--- src/rtl/led_scheduler.sv ---
// Shares a 10-LED bank between game-over blink, hit flash and lives display
// by fixed priority (OVER > FLASH > SCORE); outputs are registered.
module led_scheduler #(
   parameter int unsigned HALF_PERIOD = 12500000,
   parameter int unsigned FLASH_LEN   = 25000000
) (
   input  logic       clk,
   input  logic       rst_n,
   input  logic       over,
   input  logic       hit,
   input  logic [3:0] lives,
   output logic [9:0] ledr,
   output logic [1:0] mode
);

   typedef enum logic [1:0] {
      SCORE = 2'b00,
      FLASH = 2'b01,
      OVER  = 2'b10
   } state_t;

   localparam logic [31:0] FLASH_LAST    = 32'(FLASH_LEN - 1);
   localparam logic [31:0] OVER_LAST     = 32'(2 * HALF_PERIOD - 1);
   localparam logic [31:0] HALF          = 32'(HALF_PERIOD);
   localparam logic [9:0]  FLASH_PATTERN = 10'b1010101010;
   localparam logic [9:0]  ALL_ON        = 10'h3FF;

   state_t      state;
   logic [31:0] cnt;

   // Lives 10..15 saturate to a full bar because every bit compares true.
   function automatic logic [9:0] thermo(input logic [3:0] n);
      logic [9:0] t;
      for (int i = 0; i < 10; i++) t[i] = (n > 4'(i));
      return t;
   endfunction

   // The state register is itself the registered mode output.
   assign mode = state;

   // NOTE: all state lives in one clocked block with non-blocking assignments,
   // so ledr is computed from the next cnt rather than read back from cnt.
   always_ff @(posedge clk or negedge rst_n) begin
      if (!rst_n) begin
         state <= SCORE;
         cnt   <= '0;
         ledr  <= '0;
      end else if (over) begin
         state <= OVER;
         if (state != OVER || cnt == OVER_LAST) begin
            cnt  <= '0;
            ledr <= '0;
         end else begin
            cnt  <= cnt + 32'd1;
            ledr <= (cnt + 32'd1 >= HALF) ? ALL_ON : '0;
         end
      end else begin
         case (state)
            OVER: begin
               state <= SCORE;
               cnt   <= '0;
               ledr  <= thermo(lives);
            end
            FLASH: begin
               if (hit) begin
                  cnt  <= '0;
                  ledr <= FLASH_PATTERN;
               end else if (cnt == FLASH_LAST) begin
                  state <= SCORE;
                  cnt   <= '0;
                  ledr  <= thermo(lives);
               end else begin
                  cnt  <= cnt + 32'd1;
                  ledr <= FLASH_PATTERN;
               end
            end
            default: begin
               cnt <= '0;
               if (hit) begin
                  state <= FLASH;
                  ledr  <= FLASH_PATTERN;
               end else begin
                  state <= SCORE;
                  ledr  <= thermo(lives);
               end
            end
         endcase
      end
   end

endmodule

--- config.mk ---
export PLATFORM = asap7
export DESIGN_NAME = led_scheduler
export DESIGN_NICKNAME = d
export VERILOG_FILES = /design/src/rtl/led_scheduler.sv
export SDC_FILE = /design/constraint.sdc
export NUM_CORES = 1
export LEC_CHECK = 0
export ABC_AREA = 1
export BUFFER_PORTS_ARGS = -buffer_cell BUFx2_ASAP7_75t_R
export CAP_MARGIN = 20
export CORE_MARGIN = 0.75
export CORE_UTILIZATION = 52
export CORNER = BC
export CTS_CLUSTER_DIAMETER = 5
export DETAILED_ROUTE_END_ITERATION = 16
export PLACE_DENSITY_LB_ADDON = 0.2
export SYNTH_ARGS = -nofsm -noshare
export SYNTH_HDL_FRONTEND = slang
export SYNTH_SLANG_ARGS = --single-unit
--- constraint.sdc ---
# times in ps, capacitances in fF
create_clock -name clk -period 326 [get_ports clk]
set_input_delay 48.9 -clock clk [delete_from_list [all_inputs] [get_ports clk]]
set_output_delay 48.9 -clock clk [all_outputs]
set_load 10 [all_outputs]
--- asap7_excerpts/config.mk ---
# Excerpt of asap7/config.mk
# The design's config.mk overrides what is set with ?=.
export DONT_USE_CELLS          = *x1p*_ASAP7* *xp*_ASAP7*
export DONT_USE_CELLS          += SDF* ICG*
export IO_PLACER_H             ?= M4
export IO_PLACER_V             ?= M5
export PLACE_DENSITY ?= 0.60
export MIN_ROUTING_LAYER       ?= M2
export MIN_CLK_ROUTING_LAYER   ?= M4
export MAX_ROUTING_LAYER       ?= M7
--- asap7_excerpts/tech.lef ---
# Excerpt of asap7/lef/asap7_tech_1x_201209.lef
LAYER M1
  TYPE ROUTING ;
  DIRECTION VERTICAL ;
  PITCH 0.036 ;
  WIDTH 0.018 ;
END M1
LAYER M2
  TYPE ROUTING ;
  DIRECTION HORIZONTAL ;
  WIDTH 0.018 ;
  PITCH 0.045 0.036 ;
END M2
LAYER M3
  TYPE ROUTING ;
  DIRECTION VERTICAL ;
  PITCH 0.036 ;
  WIDTH 0.018 ;
END M3
LAYER M4
  TYPE ROUTING ;
  DIRECTION HORIZONTAL ;
  PITCH 0.048 ;
  WIDTH 0.024 ;
END M4
LAYER M5
  TYPE ROUTING ;
  DIRECTION VERTICAL ;
  PITCH 0.048 ;
  WIDTH 0.024 ;
END M5
LAYER M6
  TYPE ROUTING ;
  DIRECTION HORIZONTAL ;
  PITCH 0.064 ;
  WIDTH 0.032 ;
END M6
LAYER M7
  TYPE ROUTING ;
  DIRECTION VERTICAL ;
  PITCH 0.064 ;
  WIDTH 0.032 ;
  TYPE ROUTING ;
  DIRECTION VERTICAL ;
END M7
# Excerpt of asap7/lef/asap7sc7p5t_28_R_1x_220121a.lef
SITE asap7sc7p5t
  CLASS CORE ;
  SIZE 0.054 BY 0.270 ;
END asap7sc7p5t
--- asap7_excerpts/setRC.tcl ---
# Excerpt of asap7/setRC.tcl
# kohm/um and fF/um, for estimates until the routed wires are extracted.
set_layer_rc -layer M2 -resistance 4.62311E-02 -capacitance 1.84542E-01
set_layer_rc -layer M3 -resistance 3.63251E-02 -capacitance 1.53955E-01
set_layer_rc -layer M4 -resistance 2.03083E-02 -capacitance 1.89434E-01
set_layer_rc -layer M5 -resistance 1.93005E-02 -capacitance 1.71593E-01
set_layer_rc -layer M6 -resistance 1.18619E-02 -capacitance 1.76146E-01
set_layer_rc -layer M7 -resistance 1.25311E-02 -capacitance 1.47030E-01
set_wire_rc -signal -resistance 3.23151E-02 -capacitance 1.73323E-01
set_wire_rc -clock -resistance 5.13971E-02 -capacitance 1.44549E-01
--- asap7_excerpts/cells.lib ---
/* Excerpt of the cell library that the flow read, with its values unchanged. Cells: for some kinds
   of gate, the type with the most instances after synthesis (run 1). Some cells of the worst setup
   path after synthesis (run 1) are included. Delay tables are given for some arcs of that path, cut
   to the rows and columns near its slews and loads. The other tables are samples, cut to their
   first index points. Units and nominal conditions, the same in each file, are given once.
   Everything else is left out. */
/* asap7/lib/NLDM/asap7sc7p5t_INVBUF_RVT_FF_nldm_220122.lib.gz */
library (asap7sc7p5t_INVBUF_RVT_FF_nldm_211120) {
  delay_model : table_lookup;
  capacitive_load_unit (1,ff);
  leakage_power_unit : "1pW";
  time_unit : "1ps";
  voltage_unit : "1V";
  nom_temperature : 0;
  nom_voltage : 0.77;
  operating_conditions (PVT_0P77V_0C) {
    process : 1;
    temperature : 0;
    voltage : 0.77;
  }
  lu_table_template (delay_template_7x7_x1) {
    variable_1 : input_net_transition;
    variable_2 : total_output_net_capacitance;
  }
  cell (INVx1_ASAP7_75t_R) {
    area : 0.04374;
    leakage_power () {
      value : 32.6162;
    }
    pin (Y) {
      direction : output;
      function : "!A";
      max_capacitance : 46.08;
    }
    pin (A) {
      direction : input;
      capacitance : 0.683716;
      rise_capacitance : 0.683678;
      fall_capacitance : 0.683716;
    }
  }
  cell (INVx2_ASAP7_75t_R) {
    area : 0.05832;
    pin (Y) {
      direction : output;
      function : "!A";
      max_capacitance : 92.16;
      timing () {
        related_pin : "A";
        timing_sense : negative_unate;
        timing_type : combinational;
        cell_fall (delay_template_7x7_x1) {
          index_1 ("20, 40, 80");
          index_2 ("1.44, 2.88, 5.76");
          values ( \
            "7.02784, 9.84565, 14.151", \
            "8.81972, 12.6278, 18.3764", \
            "10.8972, 15.9492, 23.5895" \
          );
        }
      }
    }
    pin (A) {
      direction : input;
      capacitance : 1.32045;
      rise_capacitance : 1.31949;
      fall_capacitance : 1.32045;
    }
  }
}
/* asap7/lib/NLDM/asap7sc7p5t_OA_RVT_FF_nldm_211120.lib.gz */
library (asap7sc7p5t_OA_RVT_FF_nldm_211120) {
  lu_table_template (delay_template_7x7_x1) {
    variable_1 : input_net_transition;
    variable_2 : total_output_net_capacitance;
  }
  cell (OAI21x1_ASAP7_75t_R) {
    area : 0.11664;
    pin (Y) {
      direction : output;
      function : "(!A1 * !A2) + (!B)";
      max_capacitance : 46.08;
      timing () {
        related_pin : "A2";
        timing_sense : negative_unate;
        timing_type : combinational;
        cell_fall (delay_template_7x7_x1) {
          index_1 ("10, 20");
          index_2 ("2.88, 5.76, 11.52");
          values ( \
            "11.5487, 17.3292, 28.7951", \
            "13.3661, 19.3591, 30.8321" \
          );
        }
      }
    }
    pin (A1) {
      direction : input;
      capacitance : 1.23921;
      rise_capacitance : 1.23921;
      fall_capacitance : 1.22492;
    }
    pin (A2) {
      direction : input;
      capacitance : 1.07892;
      rise_capacitance : 1.07761;
      fall_capacitance : 1.07892;
    }
    pin (B) {
      direction : input;
      capacitance : 1.37889;
      rise_capacitance : 1.37827;
      fall_capacitance : 1.37889;
    }
  }
}
/* asap7/lib/NLDM/asap7sc7p5t_SIMPLE_RVT_FF_nldm_211120.lib.gz */
library (asap7sc7p5t_SIMPLE_RVT_FF_nldm_250407) {
  lu_table_template (delay_template_7x7) {
    variable_1 : input_net_transition;
    variable_2 : total_output_net_capacitance;
  }
  cell (NAND2x1_ASAP7_75t_R) {
    area : 0.08748;
    cell_leakage_power : 73.0228;
    leakage_power () {
      value : 73.0228;
    }
    pin (Y) {
      direction : output;
      function : "(!A) + (!B)";
      max_capacitance : 46.08;
      timing () {
        related_pin : "A";
        timing_sense : negative_unate;
        timing_type : combinational;
        cell_rise (delay_template_7x7) {
          index_1 ("5, 10, 20, 40");
          index_2 ("0.72, 1.44");
          values ( \
            "7.75494, 9.7572", \
            "9.39398, 11.4082", \
            "12.2943, 14.6909", \
            "16.4925, 19.5726" \
          );
        }
      }
    }
    pin (A) {
      direction : input;
      capacitance : 1.07898;
      rise_capacitance : 1.07898;
      fall_capacitance : 1.04531;
    }
    pin (B) {
      direction : input;
      capacitance : 1.08055;
      rise_capacitance : 1.07894;
      fall_capacitance : 1.08055;
    }
  }
  cell (NOR2x1_ASAP7_75t_R) {
    area : 0.08748;
    cell_leakage_power : 45.8729;
    leakage_power () {
      value : 45.8729;
    }
    pin (Y) {
      direction : output;
      function : "(!A * !B)";
      max_capacitance : 46.08;
      timing () {
        related_pin : "A";
        timing_sense : negative_unate;
        timing_type : combinational;
        cell_fall (delay_template_7x7) {
          index_1 ("10, 20, 40");
          index_2 ("0.72, 1.44, 2.88, 5.76, 11.52");
          values ( \
            "8.47459, 10.2766, 13.7406, 20.5226, 33.9263", \
            "10.7685, 13.0528, 16.8839, 23.7075, 37.1277", \
            "13.8616, 16.8677, 21.8466, 29.9675, 43.6113" \
          );
        }
      }
    }
    pin (A) {
      direction : input;
      capacitance : 1.08944;
      rise_capacitance : 1.05275;
      fall_capacitance : 1.08944;
    }
    pin (B) {
      direction : input;
      capacitance : 1.10419;
      rise_capacitance : 1.10419;
      fall_capacitance : 1.10223;
    }
  }
}
/* asap7/lib/NLDM/asap7sc7p5t_SEQ_RVT_FF_nldm_220123.lib */
library (asap7sc7p5t_SEQ_RVT_FF_nldm_220123) {
  lu_table_template (delay_template_7x7) {
    variable_1 : input_net_transition;
    variable_2 : total_output_net_capacitance;
  }
  power_lut_template (passive_power_template_7x1) {
    variable_1 : input_transition_time;
  }
  cell (DFFASRHQNx1_ASAP7_75t_R) {
    area : 0.37908;
    leakage_power () {
      value : 190.671;
    }
    pin (QN) {
      direction : output;
      function : "IQN";
      max_capacitance : 46.08;
      timing () {
        related_pin : "CLK";
        timing_sense : non_unate;
        timing_type : rising_edge;
        cell_rise (delay_template_7x7) {
          index_1 ("5, 10");
          index_2 ("2.88, 5.76, 11.52");
          values ( \
            "46.3054, 55.9834, 72.4464", \
            "47.8334, 57.5094, 74.0094" \
          );
        }
      }
    }
    pin (CLK) {
      direction : input;
      capacitance : 0.503152;
      rise_capacitance : 0.503152;
      fall_capacitance : 0.502958;
      internal_power () {
        when : "(!D * !RESETN * !SETN * !QN)";
        rise_power (passive_power_template_7x1) {
          index_1 ("5, 10");
          values ( \
            "0.3345, 0.32966" \
          );
        }
      }
    }
    pin (D) {
      direction : input;
      capacitance : 0.623429;
      rise_capacitance : 0.623429;
      fall_capacitance : 0.620511;
    }
    pin (RESETN) {
      direction : input;
      capacitance : 0.802909;
      rise_capacitance : 0.802909;
      fall_capacitance : 0.800303;
    }
    pin (SETN) {
      direction : input;
      capacitance : 1.16446;
      rise_capacitance : 1.16211;
      fall_capacitance : 1.16446;
    }
    ff (IQN,IQNN) {
      clear : "!SETN";
      clocked_on : "CLK";
      next_state : "!D";
      preset : "!RESETN";
    }
  }
}
Word-level counts from Yosys, hierarchy flattened

Cells that the tools add are included.
W data, S select, Z words.

Reduce and logical (&&, ||, !) cells: 2
$lt $le $gt $ge: 11
Bitwise logic cells: 0
Equality and inequality tests: 6
Div/mod/pow operators: 0
Multipliers: 0
$add $sub $neg: 1
Mux-type cells: 17
Shift-type cells: 0

Operators with widths:

| kind                    | number |
|---|---|
| $mux W32                | 5 |
| $mux W10                | 6 |
| $add A32 B1 Y32 const B | 1 |
| $eq A32 B25 Y1 const B  | 1 |
| $ge A32 B24 Y1 const B  | 1 |
| $pmux W10 S2            | 1 |
| $gt A4 B3 Y1 const B    | 4 |
| $gt A4 B1 Y1 const B    | 2 |
| $gt A4 B2 Y1 const B    | 2 |
| $gt A4 B4 Y1 const B    | 2 |
| $mux W2                 | 3 |
| $ne A3 B3 Y1 const B    | 2 |
| $pmux W2 S2             | 1 |
| $eq A2 B1 Y1 const B    | 1 |
| $eq A2 B2 Y1 const B    | 1 |
| $ne A2 B2 Y1 const B    | 1 |
| $reduce_and A2 Y1       | 1 |
| $logic_or A1 B1 Y1      | 1 |
| $mux W1                 | 1 |

Register bits: 44
Bits in read-only memories: 0
Bits of input ports: 8
Bits in latches: 0
Memories kept: 0
RAM bits: 0

Depth between registers and ports, before layout

Gate-level depths: netlist (run 1).

Depth in word-level cells: 5
Mapped depth: 14
Mapped depth without buffers: 13

Least setup slack after synthesis (run 1)

OpenSTA, ideal clock, no wires.

Path type: register to register
From: register cnt[9]
To: register ledr[0]
Data required time: 310.6 ps
Stages on the path, launching flop included: 14
Arrival: 240.7 ps
Period minus slack after synthesis: 256.1 ps
Buffers on the path: 0
Slack: 69.9 ps
Cells stage by stage: DFFASRHQNx1 > NOR2x1 > NAND2x1 > NOR2x1 > NAND2x1 > INVx2 > NAND2x1 > NAND2x1 > AND2x2 > NAND2x1 > NOR2x1 > NAND2x1 > OAI21x1 > NAND2x1

Cells in the longest elaborated chain, start to end: 5
Elaborated cells on any way between the ends: 10
Those cells by class: add/sub: 1; order compare: 1; eq/ne: 1; mux: 6; reduce/logical: 1

RTL lines:

| element                                           | line       | RTL |
|---|---|---|
| start: declaration                                | 29         | `logic [31:0] cnt;` |
| start signal: assignment                          | 54         | `cnt <= cnt + 32'd1;` |
| start signal: assignment                          | 73         | `cnt <= cnt + 32'd1;` |
| $add A32 B1 Y32 or $eq A32 B25 Y1 (tied branches) | 55, 50, 68 |  |
| $ge A32 B24 Y1 or $mux W10 (tied branches)        | 55, 68     |  |
| $mux W10 (on tied branches)                       | 55, 65     |  |
| $mux W10 or $pmux W10 S2 (tied branches)          | 50, 58     |  |
| $mux W10 *                                        | 48         | `end else if (over) begin` |
| end signal: assignment                            | 55         | `ledr <= (cnt + 32'd1 >= HALF) ? ALL_ON : '0;` |
| end signal: assignment                            | 62         | `ledr <= thermo(lives);` |
| end signal: assignment                            | 71         | `ledr <= thermo(lives);` |
| end: declaration                                  | 12         | `output logic [9:0] ledr,` |

Every way passes the cells marked *; elsewhere a longest branch is shown, timed or not.
A chain may end at the register's enable or synchronous reset.

Final worst setup path (run 1)

From: register cnt[9]
To: register ledr[5]

The elaborated chain is that of the path after synthesis.

The excerpt's cells in the synthesized netlist (run 1)

Cells by type:

| cell             | number | area of all instances (um2) |
|---|---|---|
| NOR2x1           | 94     | 8.223 |
| NAND2x1          | 69     | 6.036 |
| INVx1            | 52     | 2.274 |
| DFFASRHQNx1      | 44     | 16.680 |
| OAI21x1          | 13     | 1.516 |
| INVx2            | 2      | 0.117 |
| other types (24) | 104    | 12.903 |
| total            | 378    | 47.750 |

Slew, load and delay along the worst setup path after synthesis (run 1)

OpenSTA, ideal clock, no wires.

Path type: register to register
Launch clock arrival: 0.0 ps

Arcs:

| cell        | timing arc | transitions  | input slew (ps) | load (fF) | arc delay (ps) |
|---|---|---|---|---|---|
| DFFASRHQNx1 | CLK -> QN  | rise -> rise | 0.0             | 4.50      | 50.2 |
| NOR2x1      | A -> Y     | rise -> fall | 36.6            | 4.41      | 25.2 |
| NAND2x1     | A -> Y     | fall -> rise | 31.3            | 1.05      | 16.0 |
| NOR2x1      | A -> Y     | rise -> fall | 17.1            | 2.32      | 14.5 |
| NAND2x1     | B -> Y     | fall -> rise | 17.6            | 3.41      | 17.9 |
| INVx2       | A -> Y     | rise -> fall | 27.8            | 2.29      | 9.6 |
| NAND2x1     | A -> Y     | fall -> rise | 11.7            | 1.08      | 10.9 |
| NAND2x1     | A -> Y     | rise -> fall | 12.6            | 1.67      | 9.0 |
| AND2x2      | B -> Y     | fall -> fall | 12.6            | 1.05      | 15.8 |
| NAND2x1     | A -> Y     | fall -> rise | 6.4             | 1.05      | 9.1 |
| NOR2x1      | A -> Y     | rise -> fall | 11.5            | 1.05      | 9.7 |
| NAND2x1     | A -> Y     | fall -> rise | 10.7            | 1.08      | 10.6 |
| OAI21x1     | A2 -> Y    | rise -> fall | 12.4            | 10.81     | 27.9 |
| NAND2x1     | B -> Y     | fall -> rise | 52.0            | 0.62      | 14.3 |

Arrival: 240.7 ps
Data required time: 310.6 ps
Slack: 69.9 ps

==> metrics.txt, run 1 <==
status=complete, no violations; Critical Path Source Type=flop; period utilisation layout=about 87%; die width=11.08 um; Max-Cap Viols=0; crit-path max cell delay=60 ps; CTS Buf Count=5; cell type of the slowest stage on the worst timing path=DFFASRHQNx1; Power, Total=0.0002767 W; Final setup viols=0; post-DP HPWL=around 650 um; Yosys top cell by area=DFFASRHQNx1; # H-tree levels=2; final WL=between 700 and 800 um; final hold slack=roughly 6.7 ps; cell internal pwr=between 0.00015 and 0.0002 W; Avg Synthesized Cell Area=approximately 0.13 sq um; Critical Path Fanout Max=10; fmax=~3500 MHz; crit end category=flop; Most used DFF post-synth=DFFASRHQNx1; Worst VDD drop=1.882 mV; placed instance area=52.42 sq um; post-synthesis sequential area ratio=34.93%; io pins=20; Synth area leaders=DFFASRHQNx1, NOR2x1, NAND2x1, INVx1, NAND3x1; pwr/cell area=about 5200 nW/um^2; clk root buf=BUFx2; Slew Viols, Final=0; mapped cell area=47.75 sq um; initial drt markers=59; Clock Path Buffers=2; CP cell instances=NOR2x1 -> NAND2x1 -> NOR2x1 -> NAND2x1 -> INVx2 -> NAND2x1 -> NAND2x1 -> AND2x2 -> NAND2x1 -> NOR2x1 -> NAND2x1 -> OAI21x1 -> NAND2x1; port bufs=19; Slew @ Worst Pin=around 140 ps; multi-input logic area=27.91 sq um; Nets=around 450; global-route wire length before repair=1336 um; fin cells=509; worst hold path class=in2reg; Synth Register Bits=44; Fillers=531; Synth Instances=378; GRT Total Usage=8.491%; fraction of layout cells with a size suffix above 1=17.08%; ant diodes=0; Vias per Instance=about 6.0; Distinct cells, synth=30; First-pass DRT Iterations=2; Synth Warn #=1; Post-synth ARST share=100.0%; DR WL/cell=1.560 um; min Tclk post-route=between 200 and 300 ps; Final Hold Violating Endpoints=0; post-cts resize count=0; sequential cell area=between 15 and 20 sq um; NetSw=about 0.00011 W; Final Skew=4.585 ps; placed insts=502; most frequent CP cell=NAND2x1; die height=~11 um; TNS Setup=0 ps; vias in the first global route=2885; Layout area overhead=10.84%; arrival time worst endpoint=310 ps; Vias=3032; post-route ant nets=0; leak pwr=23.59 nW; GRT overflow=0; relative slew slack=56.47%; Core Region=90.32 sq um; CTS Sinks=44; kind of critical path=reg2reg; fin area=~53 sq um; Seq pwr share=46.2%; worst skew pair latency=41 ps; largest net degree at the start of global routing=45; starting density of the core=between 50 and 60%; Clock transition at path regs=~30 ps; RSZ-0062 raised after global routing=no; setup repair bufs after CTS=0; Yosys top cell area share=34.93%; die area=122.8 sq um; Comb pwr share=a little over a fifth; post-cts hold buffer count=0; row count=35; Sw Share=40.58%; Required @ worst endpoint=353 ps; DRC=0; TritonCTS clock tree=done; clock power share=33.0%; gpl congestion=around 0.57
-- state kept, by name, indices dropped and copies added, names as in the netlist --
name	cells
mode	2
ledr	10
cnt	32
-- through the flow --
step	utilization, %	worst slack (ps)
finish	58.60	42.48
CTS	58.60	42.79
floorplan	-	69.90
global placement	58.03	49.14
detailed placement	58.03	47.98
global route	58.60	27.66
-- power by group through the flow --
stage	logic (W)	clock network (W)	registers, W
finish	0.0000578	0.0000912	0.000128
global placement	0.0000579	0	0.000132
floorplan	0.0000461	0	0.000131
CTS	0.0000581	0.0000928	0.000128
global route	0.0000605	0.0000989	0.000128
detailed placement	0.0000581	0	0.000132
-- synth_stat cells (2+ instances only) --
library cell	n
AND2x2	11
AND3x1	5
AND4x1	6
AND5x1	3
AO21x1	3
AOI21x1	7
BUFx2	8
DFFASRHQNx1	44
INVx1	52
INVx2	2
NAND2x1	69
NAND2x2	4
NAND3x1	11
NOR2x1	94
NOR2x2	4
NOR3x1	8
OA21x2	3
OAI21x1	13
OR2x2	5
OR4x1	2
XNOR2x2	8
XOR2x2	8
-- worst paths after layout --
path | cells past startpoint | slack, ps | endpoint | from
setup / recovery | 13 | 42 | ledr[5] | cnt[9]
hold / removal | 1 | 7 | mode[1] | over
hold reg to reg | 2 | 58 | cnt[0] | cnt[0]
max in group asynchronous | 1 | 266 | cnt[31] | rst_n
min in group asynchronous | 1 | 30 | ledr[8] | rst_n
setup reg to reg | 13 | 42 | ledr[5] | cnt[9]
-- metal layers --
layer | track usage (%) | up-vias | part of all wire [%] | wire [um]
M2 | 19.67 | 1676 | 39 | 312
M7 | 0 | - | 0 | 0
M1 | - | 1225 | - | -
M3 | 17.83 | 115 | 52 | 409
M4 | 2.137 | 16 | 7.2 | 57
M5 | 1.572 | 0 | 1.9 | 15
M6 | 0 | 0 | 0 | 0
-- critical path: cells and delay by family (launching register included) --
family	cells	cell delay (ps)
AO/OA/AOI/OAI	1	29
buffers and inverters	1	11
AND/OR/NAND/NOR	11	167
flip-flops	1	60
-- area by class of cell --
type,count,area share (%)
clock inverters,2,0.2755
inverters,54,4.518
multi-input cells,270,52.73
flip-flops and latches,44,31.52
clock buffers,5,0.6887
repair buffers,20,2.782
tie cells,44,3.636
well taps,70,3.857
-- cells in the final DEF (no fill, tap or decap), drive strengths merged --
cell type | netlist | layout
AND3 | 5 | 5
OAI21 | 13 | 13
NAND3 | 11 | 11
NOR2 | 98 | 98
BUF | 9 | 25
XNOR2 | 9 | 9
AOI21 | 7 | 7
NOR3 | 8 | 8
AO31 | 1 | 1
OR4 | 2 | 2
OA211 | 1 | 1
TIEHI | 1 | 44
AO21 | 3 | 3
INV | 54 | 56
AND2 | 11 | 11
XOR2 | 9 | 9
AOI22 | 1 | 1
OR2 | 6 | 6
NAND2 | 73 | 73
AND4 | 6 | 6
OA21 | 3 | 3
AND5 | 3 | 3
DFFASRHQN | 44 | 44
-- cells by family (layout without fill, tap and decap cells) --
group,count (synthesis),count (layout),synth area share [%]
flops,44,44,34.93
buf+inv,63,81,6.534
other cells,1,44,0.09160
xor+xnor,18,18,6.107
simple gates,223,223,45.22
compound gates,29,29,7.115
No activity file was read; power rests on OpenSTA's default activity.
==> run 2: changes to the inputs <==
CELL_PAD_IN_SITES_DETAIL_PLACEMENT = 1   (was unset)
CELL_PAD_IN_SITES_GLOBAL_PLACEMENT = 1   (was unset)
CORE_UTILIZATION = 49   (was 52)
==> metrics.txt, run 2 (same netlist as run 1, synthesis figures left out) <==
clock power share=34.6%; post-cts hold buffer count=0; Sw Share=39.85%; vias in the first global route=a little over 3000; initial drt markers=38; CTS Buf Count=5; Slew Viols, Final=0; io pins=20; DRT M2 WL=365 um; Seq pwr share=44.6%; period utilisation layout=89.22%; GRT Total Usage=9.223%; cell internal pwr=0.0001721 W; gpl congestion=0.6017; Comb pwr share=20.7%; most common library cell in the layout ignoring fill and taps=NOR2x1; largest net degree at the start of global routing=between 40 and 50; starting density of the core=49.98%; fin cells=513; die area=about 130 sq um; status=complete, no violations; M4 routed WL=49 um; post-cts resize count=0; Critical Path Fanout Max=10; Core Region=95.53 sq um; worst hold path class=in2reg; relative slew slack=a little over half; Required @ worst endpoint=353 ps; Clock Path Buffers=2; Final setup viols=0; Fillers=727; final WL=~900 um; clk root buf=BUFx2; port bufs=19; DR WL/cell=1.770 um; max reg flops=32; CTS Sinks=44; post-route ant nets=0; commonest cells after routing, fill and taps aside=NOR2x1, NAND2x1, INVx1; fraction of layout cells with a size suffix above 1=17.46%; crit end category=flop; First-pass DRT Iterations=3; leak pwr=23.86 nW; fin area=53.23 sq um; Final Hold Violating Endpoints=0; Critical Path Source Type=flop; row count=36; placed insts=~510; Worst VDD drop=1.729 mV; pwr/cell area=5376 nW/um^2; die height=roughly 11 um; min Tclk post-route=approximately 290 ps; RSZ-0062 raised after global routing=no; Power, Total=0.0002862 W; Max-Cap Viols=0; Layout area overhead=11.48%; Vias per Instance=5.947; Clock transition at path regs=30 ps; arrival time worst endpoint=roughly 320 ps; worst skew pair latency=41 ps; die width=11.37 um; Top reg by flops=cnt; NetSw=0.0001140 W; fmax=3438 MHz; GRT overflow=0; Slew @ Worst Pin=around 150 ps; Vias=3051; TNS Setup=0 ps; # H-tree levels=2; setup repair bufs after CTS=0; TritonCTS clock tree=done; ant diodes=0; placed instance area=52.62 sq um; Final Util=a little under three fifths; post-DP HPWL=756.8 um; Nets=448; global-route wire length before repair=roughly 1500 um; kind of critical path=reg2reg; DRC=0; WL M3=473 um; Final Skew=3.967 ps
-- run 2: changes by cell type in the layout (fill, tap and decap cells not counted), sizes merged --
cell | before | now
BUF | 25 | 28
INV | 56 | 55
-- run 2: critical path: stages, from the launching register on --
cell and delay [ps]:
DFFASRHQNx1 60, NOR2x1 29, NAND2x1 19, NOR2x1 16, NAND2x1 21, INVx2 11, NAND2x1 12, NAND2x1 10
AND2x2 17, NAND2x1 10, NOR2x1 10, NAND2x1 11, OAI21x1 29, NAND2x1 18
-- run 2: path summary, 6_finish.rpt --
path / from / end / slack [ps] / cells past startpoint
setup / recovery: cnt[9] / ledr[8] / 35 / 13
hold / removal: over / mode[1] / 6 / 1
setup reg to reg: cnt[9] / ledr[8] / 35 / 13
hold reg to reg: cnt[0] / cnt[0] / 58 / 2
max in group asynchronous: rst_n / ledr[8] / 263 / 1
min in group asynchronous: rst_n / cnt[1] / 28 / 1
-- run 2: area by class of cell --
| class | count | area [sq um] | share of cell area (%) |
|---|---|---|---|
| clock buffers | 7 | 0.5103 | 0.9586 |
| clock inverters | 1 | 0.1021 | 0.1917 |
| inverters | 54 | 2.391 | 4.492 |
| multi-input cells | 270 | 27.91 | 52.42 |
| flip-flops and latches | 44 | 16.68 | 31.33 |
| well taps | 72 | 2.100 | 3.944 |
| tie cells | 44 | 1.925 | 3.615 |
| repair buffers | 21 | 1.618 | 3.040 |
-- run 2: power by group through the flow --
stage	sequential, W	clock [W]	combinational [W]
after floorplan	0.000131	0	0.0000461
after global placement	0.000132	0	0.0000592
after detailed placement	0.000132	0	0.0000598
after CTS	0.000128	0.000102	0.0000599
after global routing	0.000128	0.000108	0.0000624
final	0.000128	0.0000991	0.0000594
-- run 2: metrics by stage --
| stage | worst slack (ps) | hold slack (ps) |
|---|---|---|
| final | 35.14 | 5.615 |
| after global placement | 42.48 | 53.01 |
| after floorplan | 69.90 | 32.00 |
| after CTS | 34.19 | 4.504 |
| after global routing | 18.96 | 2.779 |
| after detailed placement | 40.47 | 53.21 |
-- run 2: layer usage --
layer | track usage, % | vias to the layer above | part of all wire [%]
M1 | - | 1227 | -
M2 | 20.71 | 1701 | 40
M3 | 20.21 | 101 | 52
M4 | 1.854 | 22 | 5.4
M5 | 1.790 | 0 | 2.1
M6 | 0 | 0 | 0
M7 | 0 | - | 0
==> run 3: changes to the inputs <==
clock period = 314 ps   (was 326 ps; I/O delays follow)
==> metrics.txt, run 3 (same netlist as run 1, synthesis figures left out) <==
status=complete, no violations; worst skew pair latency=42 ps; final WL=913 um; Max-Cap Viols=0; Top reg by flops=cnt; max reg flops=32; Layout area overhead=11.45%; sequential cell area=16.68 sq um; die area=129.3 sq um; commonest cells after routing, fill and taps aside=NOR2x1, NAND2x1, INVx1; Final Util=around 56%; leak pwr=23.81 nW; Fillers=729; pwr/cell area=about 5900 nW/um^2; RSZ-0062 raised after global routing=no; global-route wire length before repair=~1500 um; Clock transition at path regs=31 ps; row count=36; Slew @ Worst Pin=146.8 ps; placed instance area=52.47 sq um; die height=11.37 um; post-route ant nets=0; setup repair bufs after CTS=0; DRT M2 WL=398 um; min Tclk post-route=291.7 ps; multi-input logic area=27.91 sq um; TNS Setup=0 ps; fraction of layout cells with a size suffix above 1=17.27%; die width=11.37 um; most common library cell in the layout ignoring fill and taps=NOR2x1; vias in the first global route=just under 3000; post-cts hold buffer count=0; port bufs=19; most frequent CP cell=NAND2x1; Vias=between 3000 and 4000; M4 routed WL=45 um; Clock Path Buffers=2; period utilisation layout=92.90%; TritonCTS clock tree=done; WL M3=447 um; crit-path max cell delay=slightly above 60 ps; Vias per Instance=6.059; cell type of the slowest stage on the worst timing path=DFFASRHQNx1; Nets=between 400 and 500; largest net degree at the start of global routing=45; ant diodes=0; clk root buf=BUFx2; placed insts=504; Critical Path Fanout Max=10; CTS Sinks=44; GRT overflow=0; Critical Path Source Type=flop; DRC=0; First-pass DRT Iterations=3; fin area=53.22 sq um; starting density of the core=49.98%; crit end category=flop; Final setup viols=0; GRT Total Usage=9.336%; relative slew slack=54.14%; CP cell instances=NOR2x1 -> NAND2x1 -> NOR2x1 -> NAND2x1 -> INVx2 -> NAND2x1 -> NAND2x1 -> AND2x2 -> NAND2x1 -> NOR2x1 -> NAND2x1 -> OAI21x1 -> NAND2x1; gpl congestion=0.6138; post-DP HPWL=between 700 and 800 um; kind of critical path=reg2reg; post-cts resize count=0; initial drt markers=35; io pins=20; arrival time worst endpoint=between 300 and 400 ps; Final Skew=4.660 ps; fin cells=512; fmax=3428 MHz; CTS Buf Count=5; Slew Viols, Final=0; Required @ worst endpoint=about 340 ps; DR WL/cell=1.783 um; Power, Total=0.0003135 W; Worst VDD drop=1.876 mV; Final Hold Violating Endpoints=0; worst hold path class=in2reg; Core Region=95.53 sq um; # H-tree levels=2
[run 3: changes by cell type in the layout (fill, tap and decap cells not counted)]
| cell | delta |
|---|---|
| BUFx2 | -1 |
| INVx3 | +1 |
| BUFx12 | +1 |
| BUFx6f | -1 |
| INVx5 | -1 |
[run 3: layer usage]
metal,part of all wire (%),up-vias,track usage (%)
M7,0,-,0
M6,0,0,0
M5,2.3,0,1.890
M4,4.9,23,1.534
M3,49,114,18.66
M2,44,1740,23.34
M1,-,1225,-
[run 3: critical path, delay by kind of cell, from the launching register on]
kind                   cells  cell delay [ps]
AOI/OAI and AO/OA          1               29
buffers and inverters      1               11
DFF                        1               61
and+or+nand+nor           11              172
[run 3: final timing paths]
path,slack [ps],startpoint,depth (start not counted),end
setup / recovery,22,cnt[9],13,ledr[8]
hold / removal,4,over,1,mode[1]
setup reg to reg,22,cnt[9],13,ledr[8]
hold reg to reg,58,cnt[0],2,cnt[0]
max in group asynchronous,253,rst_n,1,cnt[25]
min in group asynchronous,26,rst_n,1,cnt[5]
[run 3: cell type report]
type | count | area share, %
clock buffers | 7 | 1.260
clock inverters | 1 | 0.1370
inverters | 54 | 4.493
multi-input cells | 270 | 52.44
flip-flops and latches | 44 | 31.34
well taps | 72 | 3.945
tie cells | 44 | 3.616
repair buffers | 20 | 2.767
[run 3: where the power goes]
part           leakage [nW]  switching (W)  internal, W   total, W
logic                  18.7      0.0000454    0.0000152  0.0000606
registers              4.53     0.00000259     0.000130   0.000133
clock network         0.538      0.0000711    0.0000492   0.000120
total                  23.8       0.000119     0.000194   0.000314
[run 3: per-stage QoR]
| stage | hold WS [ps] | setup slack (ps) |
|---|---|---|
| after CTS | 3.244 | 22.65 |
| final | 4.187 | 22.31 |
| after detailed placement | 51.25 | 28.76 |
| after global routing | 0.4938 | 7.938 |
| after global placement | 51.29 | 30.85 |
| after floorplan | 30.20 | 57.90 |
